$ cat config.mk
export PLATFORM = asap7
export DESIGN_NAME = spi_slave_rx_buffer
export DESIGN_NICKNAME = d
export VERILOG_FILES = /design/src/rtl/spi_pkg.sv /design/src/rtl/spi_slave_rx_buffer_fifo.sv /design/src/rtl/spi_slave_rx_buffer.sv
export SDC_FILE = /design/constraint.sdc
export NUM_CORES = 1
export LEC_CHECK = 0
export ABC_AREA = 1
export BUFFER_PORTS_ARGS = -buffer_cell BUFx2_ASAP7_75t_R
export CORE_ASPECT_RATIO = 0.7
export CORE_MARGIN = 2
export CORE_UTILIZATION = 60
export CORNER = TC
export DETAILED_ROUTE_END_ITERATION = 6
export PLACE_DENSITY = 0.87
export SLEW_MARGIN = 15
export SYNTH_ARGS = -nofsm -noshare
export SYNTH_HDL_FRONTEND = slang
export SYNTH_SLANG_ARGS = --single-unit
$ cat constraint.sdc
# times in ps, capacitances in fF
create_clock -name clk -period 400 [get_ports clk]
set_clock_uncertainty 5 [all_clocks]
set_input_delay 40 -clock clk [delete_from_list [all_inputs] [get_ports clk]]
set_output_delay 40 -clock clk [all_outputs]
set_load 1 [all_outputs]
$ cat src/rtl/spi_pkg.sv
// Shared SPI definitions: transfer-mode codes, receive FSM states, default frame width.
package spi_pkg;

    localparam logic [1:0] DTF_NONE = 2'b00;
    localparam logic [1:0] DTF_S2M  = 2'b01;
    localparam logic [1:0] DTF_M2S  = 2'b10;
    localparam logic [1:0] DTF_FDX  = 2'b11;

    localparam int unsigned DEFAULT_DATA_W = 8;

    typedef enum logic [1:0] {
        ST_IDLE   = 2'd0,
        ST_ACTIVE = 2'd1,
        ST_PUSH   = 2'd2
    } rx_state_t;

    // True when the transfer mode carries master-to-slave data.
    function automatic logic dtf_rx(input logic [1:0] dtf);
        logic rx;
        case (dtf)
            DTF_M2S, DTF_FDX:  rx = 1'b1;
            DTF_NONE, DTF_S2M: rx = 1'b0;
            default:           rx = 1'b0;
        endcase
        return rx;
    endfunction

endpackage

$ cat src/rtl/spi_slave_rx_buffer_fifo.sv
// spi_rx_fifo: first-word-fall-through byte queue.
// Ports: clk, rst (sync, active-high), wr_en/wr_data (push), rd_en (pop request),
//        rd_data (head, zero while empty), full, empty, level (occupancy 0..DEPTH).
module spi_rx_fifo #(
    parameter int unsigned DATA_W = 8,
    parameter int unsigned DEPTH  = 8
) (
    input  logic                         clk,
    input  logic                         rst,
    input  logic                         wr_en,
    input  logic [DATA_W-1:0]            wr_data,
    input  logic                         rd_en,
    output logic [DATA_W-1:0]            rd_data,
    output logic                         full,
    output logic                         empty,
    output logic [$clog2(DEPTH+1)-1:0]   level
);
    localparam int unsigned PTR_W = $clog2(DEPTH);
    localparam int unsigned LVL_W = $clog2(DEPTH+1);

    logic [DATA_W-1:0] mem [DEPTH];
    logic [PTR_W-1:0]  wr_ptr;
    logic [PTR_W-1:0]  rd_ptr;
    logic [LVL_W-1:0]  count;
    logic              do_wr;
    logic              do_rd;

    assign full  = (count == LVL_W'(DEPTH));
    assign empty = (count == LVL_W'(0));
    assign level = count;

    // A push into a full FIFO is accepted only when the head leaves in the same cycle.
    assign do_rd = rd_en & ~empty;
    assign do_wr = wr_en & (~full | do_rd);

    // Head is presented combinationally; forced to zero while empty.
    assign rd_data = empty ? '0 : mem[rd_ptr];

    // Pointers and occupancy; pointers wrap naturally because DEPTH is a power of two.
    always_ff @(posedge clk) begin
        if (rst) begin
            wr_ptr <= '0;
            rd_ptr <= '0;
            count  <= '0;
        end else begin
            if (do_wr) wr_ptr <= wr_ptr + PTR_W'(1);
            if (do_rd) rd_ptr <= rd_ptr + PTR_W'(1);
            case ({do_wr, do_rd})
                2'b10:   count <= count + LVL_W'(1);
                2'b01:   count <= count - LVL_W'(1);
                default: count <= count;
            endcase
        end
    end

    // Storage array; contents need no reset since empty masks the head.
    always_ff @(posedge clk) begin
        if (!rst && do_wr) mem[wr_ptr] <= wr_data;
    end

endmodule

$ cat src/rtl/spi_slave_rx_buffer.sv
// spi_slave_rx_buffer: oversampling SPI slave receiver feeding a FWFT byte FIFO.
// Ports: clk, rst (sync, active-high); sclk, mosi, ssb (async SPI pins, ssb high = selected);
//        dtf (transfer mode, quasi-static); rd_data/rd_valid/rd_ready (consumer handshake);
//        level (FIFO occupancy); overflow (sticky drop flag); frame_err (pulse on aborted frame).
// Build option: define SPI_RX_MSB_FIRST_EN to place the first received bit in the MSB.
module spi_slave_rx_buffer
    import spi_pkg::*;
#(
    parameter int unsigned DATA_W      = DEFAULT_DATA_W,
    parameter int unsigned DEPTH       = 8,
    parameter int unsigned SYNC_STAGES = 2
) (
    input  logic                         clk,
    input  logic                         rst,
    input  logic                         sclk,
    input  logic                         mosi,
    input  logic                         ssb,
    input  logic [1:0]                   dtf,
    output logic [DATA_W-1:0]            rd_data,
    output logic                         rd_valid,
    input  logic                         rd_ready,
    output logic [$clog2(DEPTH+1)-1:0]   level,
    output logic                         overflow,
    output logic                         frame_err
);
    localparam int unsigned CNT_W = $clog2(DATA_W);

    logic [SYNC_STAGES-1:0] sclk_sync;
    logic [SYNC_STAGES-1:0] mosi_sync;
    logic [SYNC_STAGES-1:0] ssb_sync;
    logic                   sclk_d;
    logic                   rise_q;
    logic                   mosi_q;
    logic                   ssb_q;

    rx_state_t              state,     state_n;
    logic [CNT_W-1:0]       bit_cnt,   bit_cnt_n;
    logic [DATA_W-1:0]      shift_reg, shift_n;
    logic                   overflow_n;
    logic                   frame_err_n;
    logic                   wr_en_c;
    logic [CNT_W-1:0]       bit_idx_c;
    logic                   rx_en_c;
    logic                   pop_c;
    logic                   fifo_full;
    logic                   fifo_empty;

    // Identical sync chains, then one aligned stage holding the sclk rise pulse with its data.
    always_ff @(posedge clk) begin
        if (rst) begin
            sclk_sync <= '0;
            mosi_sync <= '0;
            ssb_sync  <= '0;
            sclk_d    <= 1'b0;
            rise_q    <= 1'b0;
            mosi_q    <= 1'b0;
            ssb_q     <= 1'b0;
        end else begin
            sclk_sync <= {sclk_sync[SYNC_STAGES-2:0], sclk};
            mosi_sync <= {mosi_sync[SYNC_STAGES-2:0], mosi};
            ssb_sync  <= {ssb_sync[SYNC_STAGES-2:0],  ssb};
            sclk_d    <= sclk_sync[SYNC_STAGES-1];
            rise_q    <= sclk_sync[SYNC_STAGES-1] & ~sclk_d;
            mosi_q    <= mosi_sync[SYNC_STAGES-1];
            ssb_q     <= ssb_sync[SYNC_STAGES-1];
        end
    end

    assign rx_en_c = ssb_q & dtf_rx(dtf);
    assign pop_c   = rd_valid & rd_ready;

`ifdef SPI_RX_MSB_FIRST_EN
    assign bit_idx_c = CNT_W'(DATA_W-1) - bit_cnt;
`else
    assign bit_idx_c = bit_cnt;
`endif

    // Receive FSM state register.
    always_ff @(posedge clk) begin
        if (rst) begin
            state     <= ST_IDLE;
            bit_cnt   <= '0;
            shift_reg <= '0;
            overflow  <= 1'b0;
            frame_err <= 1'b0;
        end else begin
            state     <= state_n;
            bit_cnt   <= bit_cnt_n;
            shift_reg <= shift_n;
            overflow  <= overflow_n;
            frame_err <= frame_err_n;
        end
    end

    // Receive FSM next-state and push control.
    always_comb begin
        state_n     = state;
        bit_cnt_n   = bit_cnt;
        shift_n     = shift_reg;
        overflow_n  = overflow;
        frame_err_n = 1'b0;
        wr_en_c     = 1'b0;
        case (state)
            ST_IDLE: begin
                bit_cnt_n = '0;
                if (rx_en_c) state_n = ST_ACTIVE;
            end
            ST_ACTIVE: begin
                if (!rx_en_c) begin
                    // Losing select only counts as an error once a frame has started.
                    frame_err_n = (bit_cnt != '0);
                    bit_cnt_n   = '0;
                    state_n     = ST_IDLE;
                end else if (rise_q) begin
                    shift_n[bit_idx_c] = mosi_q;
                    if (bit_cnt == CNT_W'(DATA_W-1)) begin
                        bit_cnt_n = '0;
                        state_n   = ST_PUSH;
                    end else begin
                        bit_cnt_n = bit_cnt + CNT_W'(1);
                    end
                end
            end
            ST_PUSH: begin
                wr_en_c = 1'b1;
                if (fifo_full && !pop_c) overflow_n = 1'b1;
                state_n = rx_en_c ? ST_ACTIVE : ST_IDLE;
            end
            default: state_n = ST_IDLE;
        endcase
    end

    spi_rx_fifo #(
        .DATA_W (DATA_W),
        .DEPTH  (DEPTH)
    ) u_fifo (
        .clk     (clk),
        .rst     (rst),
        .wr_en   (wr_en_c),
        .wr_data (shift_reg),
        .rd_en   (pop_c),
        .rd_data (rd_data),
        .full    (fifo_full),
        .empty   (fifo_empty),
        .level   (level)
    );

    assign rd_valid = ~fifo_empty;

endmodule

==> results_dict.tcl, run 1 <==
set metrics [dict create \
    status "finished, final reports clean" \
    ys_seq_area_frac 0.398 \
    dieHeight_um 13.3 \
    rows 34 \
    fillers 574 \
    final_common_cell "AO21x1" \
    p_int_uw 500 \
    ant_nets 0 \
    critPathLaunchType "register" \
    start_util 0.613 \
    dieWidth_um 17.3 \
    drc 0 \
    drv_slew 0 \
    worstPathArrival_ps 311 \
    netlist_instances 604 \
    dieArea_um2 231 \
    synth_warnings 1 \
    antenna_cells 0 \
    synth.ff_latch_count 102 \
    period_share 0.890 \
    drt_iter0_markers 142 \
    required_ps 355 \
    p_per_area_mw_per_mm2 8760 \
    p_seq_frac 0.458 \
    worst_slew_pin_slew_ps 141 \
    grtUsageTotal 0.0776 \
    setup.worst_path.end_class "output pin" \
    root_buffer "BUFx4" \
    p_total_uw 689 \
    grt_pass1_vias 4899 \
    max_freq_mhz 2810 \
    wire_per_inst_um 2.17 \
    path_max_fanout 16 \
    clk_latency_ps 68 \
    synth_area_um2 74.8 \
    path_class "register to output pin" \
    max-vdd-ir-drop_v 0.00289 \
    route.vias.total 5298 \
    io-pin-count 23 \
    finalSetupViolations 0 \
    switching_share 0.274 \
    drv_cap 0 \
    firstDrtPassIters 4 \
    drive_gt1_frac 0.154 \
    tns_ps 0 \
    synth_nets 613 \
    p_leak_uw 0.0765 \
    pwr-share-comb 0.186 \
    switching_power_uw 189 \
    port_buffers 21 \
    ys_types 26 \
    maxSlewHeadroom 0.560 \
    synth_area_per_cell_um2 0.124 \
    place_congestion 0.561 \
    cts_tree "built" \
    clk_path_buf_depth 2 \
    dp_hpwl_um 994 \
    drt_wl_total_um 1470 \
    clkTransAtPathRegs_ps 30 \
    cts_max_level 3 \
    area_delta_synth_final_pct 5.26 \
    grt_max_degree 33 \
    grt_overflow 0 \
    final_cell_mix "AO21x1 (152), DFFHQNx1 (102), NAND2x1 (70), OR4x1 (49), INVx1 (46)" \
    numCtsBuffers 9 \
    rsz0062_at_grt "no" \
    largest_reg_flops 64 \
    whs_ps 3.54 \
    min_path_type "primary input to register" \
    p_clk_frac 0.356 \
    finalHoldViolCount 0 \
    clock-sinks 102 \
    drt-vias-per-instance 7.81 \
    nNetsFinal 614 \
    layout_min_cycle_time_ps 356 \
    grt_pass1_wl_um 2370 \
    coreArea_um2 122 \
]
area by class of cell:
class                   count  area (µm²)  share of cell area
clock buffers              14        2.64              0.0335
clock inverters             2       0.219             0.00278
inverters                  48        2.13              0.0270
multi-input cells         407        39.1               0.497
flip-flops and latches    102        29.7               0.378
well taps                  68        1.98              0.0252
repair buffers             37        2.90              0.0369
cells in the mapped netlist:
cell type	instances	area, µm²
NOR2x2	3	0.437
NAND2x2	10	1.46
AOI21x1	22	2.57
AO21x1	152	13.3
FAx1	1	0.204
XOR2x2	2	0.321
BUFx4f	2	0.233
BUFx6f	4	0.583
BUFx2	41	2.99
DFFHQNx1	102	29.7
OA21x2	10	1.02
AND2x2	11	0.962
NOR2x1	20	1.75
AND4x1	1	0.102
NOR3x1	2	0.321
INVx2	2	0.117
NAND3x2	1	0.292
OAI21x1	9	1.05
OR4x1	49	5.00
NAND2x1	70	6.12
AND5x1	1	0.117
NAND3x1	3	0.481
INVx1	46	2.01
AND3x1	16	1.40
AND2x4	2	0.292
OR3x1	22	1.92
critical path, stage by stage, from the launching register on:
cell and delay, ps:
DFFHQNx1 60, INVx1 54, AO21x1 39, AO21x1 24, AO21x1 25, AOI21x1 14, BUFx2 25
repair_timing:
item	4_1_cts	5_1_grt
hold buffers	5	1
hold endpoints to repair	3	1
gates resized for setup	0	0
setup buffers	0	0
endpoints found under the setup margin	0	0
path summary, 6_finish.rpt:
path | start | cells after the start | slack, ps | to
worst min register to register | ssb_sync[0]$_SDFF_PP0_ | 1 | 42 | ssb_sync[1]$_SDFF_PP0_
worst min-delay path | dtf[1] | 3 | 4 | frame_err$_SDFF_PP0_
worst max-delay path | register | 6 | 44 | rd_data[1]
worst max register to register | u_fifo.level[3]$_SDFFE_PP0P_ | 8 | 69 | u_fifo.mem[6][6]$_DFFE_PP_
power groups by stage:
stage / combinational [µW] / clock (µW) / sequential, µW
floorplan: 95.4 / 0 / 328
global placement: 127 / 0 / 329
detailed placement: 128 / 0 / 329
CTS: 129 / 245 / 316
global route: 135 / 254 / 316
finish: 128 / 245 / 316
cell families after synthesis:
| logic type | Yosys count | synth area share |
|---|---|---|
| adders and majority gates | 1 | 0.00273 |
| DFF | 102 | 0.398 |
| and+or+nand+nor | 211 | 0.276 |
| buffers and inverters | 95 | 0.0793 |
| xor gates and xnor gates | 2 | 0.00429 |
| AOI/OAI and AO/OA | 193 | 0.240 |
per-layer routing:
layer	global-route usage	vias to the layer above	routed length (µm)
M1	-	2059	-
M2	0.175	2816	523
M3	0.161	373	756
M4	0.0196	50	151
M5	0.0191	0	38
M6	0	0	0
M7	0	-	0
per-stage QoR:
step,util,worst slack (ps),std cells,area [µm²]
floorplan,-,105,604,74.8
global placement,0.619,82.7,656,75.4
detailed placement,0.619,77.8,656,75.4
CTS,0.645,47.8,677,78.7
global route,0.646,34.3,678,78.7
finish,0.646,43.9,678,78.7
No activity file was read; power rests on OpenSTA's default activity.
==> run 2, diff against run 1 <==
==> constraint.sdc (replaced) <==
# times in ps, capacitances in fF
create_clock -name clk -period 460 [get_ports clk]
set_clock_uncertainty 5 [all_clocks]
set_input_delay 46 -clock clk [delete_from_list [all_inputs] [get_ports clk]]
set_output_delay 46 -clock clk [all_outputs]
set_load 1 [all_outputs]
==> run 2 against run 1 <==
  * First-iteration DRC count grew 5.6%
  * Sequential share of layout area grew 0.94 points
  * Global-route usage is 0.23 points lower
  * Critical path type unchanged
  * Count of clock-buffer cells in the layout decreased by 2
==> results_dict.tcl, run 2 (same netlist as run 1, synthesis figures left out) <==
set metrics [dict create \
    seq_area_um2 29.7 \
    drv_cap 0 \
    final_common_cell "AO21x1" \
    dieHeight_um 13.3 \
    numCtsBuffers 9 \
    drive_gt1_frac 0.144 \
    grt_max_degree 36 \
    r2r-start "u_fifo.level[2]$_SDFFE_PP0P_" \
    path_max_fanout 17 \
    rsz0062_at_grt "no" \
    nNetsFinal 608 \
    rr_endpoint "u_fifo.mem[6][4]$_DFFE_PP_" \
    drv_slew 0 \
    dp_hpwl_um 994 \
    coreArea_um2 122 \
    clk_latency_ps 67 \
    largest_reg_flops 64 \
    root_buffer "BUFx4" \
    finalSetupViolations 0 \
    drt_wl_total_um 1460 \
    required_ps 409 \
    maxSlewHeadroom 0.571 \
    cpMaxStageDelayCell "DFFHQNx1" \
    ant_nets 0 \
    place_congestion 0.554 \
    ff2ff_setup_slack_ps 101 \
    io-pin-count 23 \
    max_freq_mhz 2440 \
    cp-endpoint "rd_data[1]" \
    final_cell_mix "AO21x1 (152), DFFHQNx1 (102), NAND2x1 (70), OR4x1 (49), INVx1 (46)" \
    drc 0 \
    crit_family "buffers and inverters" \
    start_util 0.613 \
    cp_slowest_stage_delay_ps 59 \
    p_total_uw 518 \
    multi_input_area_um2 39.1 \
    route.vias.total 5321 \
    port_buffers 21 \
    ff2ff_path_depth 7 \
    finalHoldViolCount 0 \
    rows 34 \
    fillers 591 \
    whs_ps 6.72 \
    clkTransAtPathRegs_ps 29 \
    grt_pass1_vias 4846 \
    wl_m4_um 160 \
    antenna_cells 0 \
    p_per_area_mw_per_mm2 6750 \
    grt_overflow 0 \
    cp_num_cells 7 \
    cts_max_level 3 \
    dieWidth_um 17.3 \
    max-vdd-ir-drop_v 0.00178 \
    path_class "register to output pin" \
    cts_tree "built" \
    p_leak_uw 0.0732 \
    status "finished, final reports clean" \
    wire_per_inst_um 2.17 \
    clk_path_buf_depth 2 \
    critPathLaunchType "register" \
    min_path_type "primary input to register" \
    setup.worst_path.end_class "output pin" \
    worstPathArrival_ps 358 \
    path_common_cell "AO21x1" \
    cp_num_buf_inv 3 \
    area_delta_synth_final_pct 2.71 \
    worst_slew_pin_slew_ps 137 \
    grt_pass1_wl_um 2310 \
    tns_ps 0 \
    drt_iter0_markers 150 \
    wl_m3_um 739 \
    m2Wirelength_um 521 \
    firstDrtPassIters 4 \
    dieArea_um2 231 \
    period_share 0.890 \
    clock-sinks 102 \
    grtUsageTotal 0.0753 \
    crit_chain "INVx1 > BUFx3 > AO21x1 > AO21x1 > AO21x1 > AOI21x1 > BUFx2" \
    drt-vias-per-instance 7.93 \
    layout_min_cycle_time_ps 409 \
]
-- run 2: final cells by class --
type                       count  share of cell area
clock buffer                  12              0.0154
inverter                      48              0.0277
tap                           68              0.0258
clock inverter                 3             0.00323
timing repair buffer          31              0.0315
multi-input combinational    407               0.509
sequential                   102               0.387
-- run 2: layer usage --
layer / share of wire / global-route usage
M6: 0 / 0
M2: 0.36 / 0.170
M5: 0.023 / 0.0175
M3: 0.51 / 0.158
M7: 0 / 0
M4: 0.11 / 0.0175
-- run 2: through the flow --
stage | utilization | setup WS [ps] | instance area (µm²) | std cells
2_1_floorplan | - | 165 | 74.8 | 604
3_3_place_gp | 0.616 | 119 | 75.2 | 653
3_5_place_dp | 0.616 | 114 | 75.2 | 653
4_1_cts | 0.630 | 58.4 | 76.8 | 671
5_1_grt | 0.630 | 40.7 | 76.8 | 671
6_report | 0.630 | 50.8 | 76.8 | 671
-- run 2: how the worst min path moves through the flow --
stage / from / end / slack (ps) / cells past startpoint
6_report: mosi / mosi_sync[0]$_SDFF_PP0_ / 7 / 3
5_1_grt: mosi / mosi_sync[0]$_SDFF_PP0_ / 3 / 3
4_1_cts: mosi / mosi_sync[0]$_SDFF_PP0_ / 6 / 3
3_5_place_dp: mosi_sync[0]$_SDFF_PP0_ / mosi_sync[1]$_SDFF_PP0_ / 45 / 1
3_3_place_gp: ssb_sync[0]$_SDFF_PP0_ / ssb_sync[1]$_SDFF_PP0_ / 44 / 1
2_1_floorplan: mosi_sync[1]$_SDFF_PP0_ / mosi_q$_SDFF_PP0_ / 44 / 1
-- run 2: tightest hold or removal path, stage by stage --
cell and delay, ps:
BUFx2 15, BUFx2 17, AND2x2 18
-- run 2: timing repair --
item,CTS,global route
hold buffers,3,0
hold endpoints to repair,3,0
gates resized for setup,0,0
setup buffers,0,0
-- run 2: report_power, final --
group	internal, µW	switching [µW]
clock	46.8	84.9
sequential	268	6.62
combinational	45.8	66.1
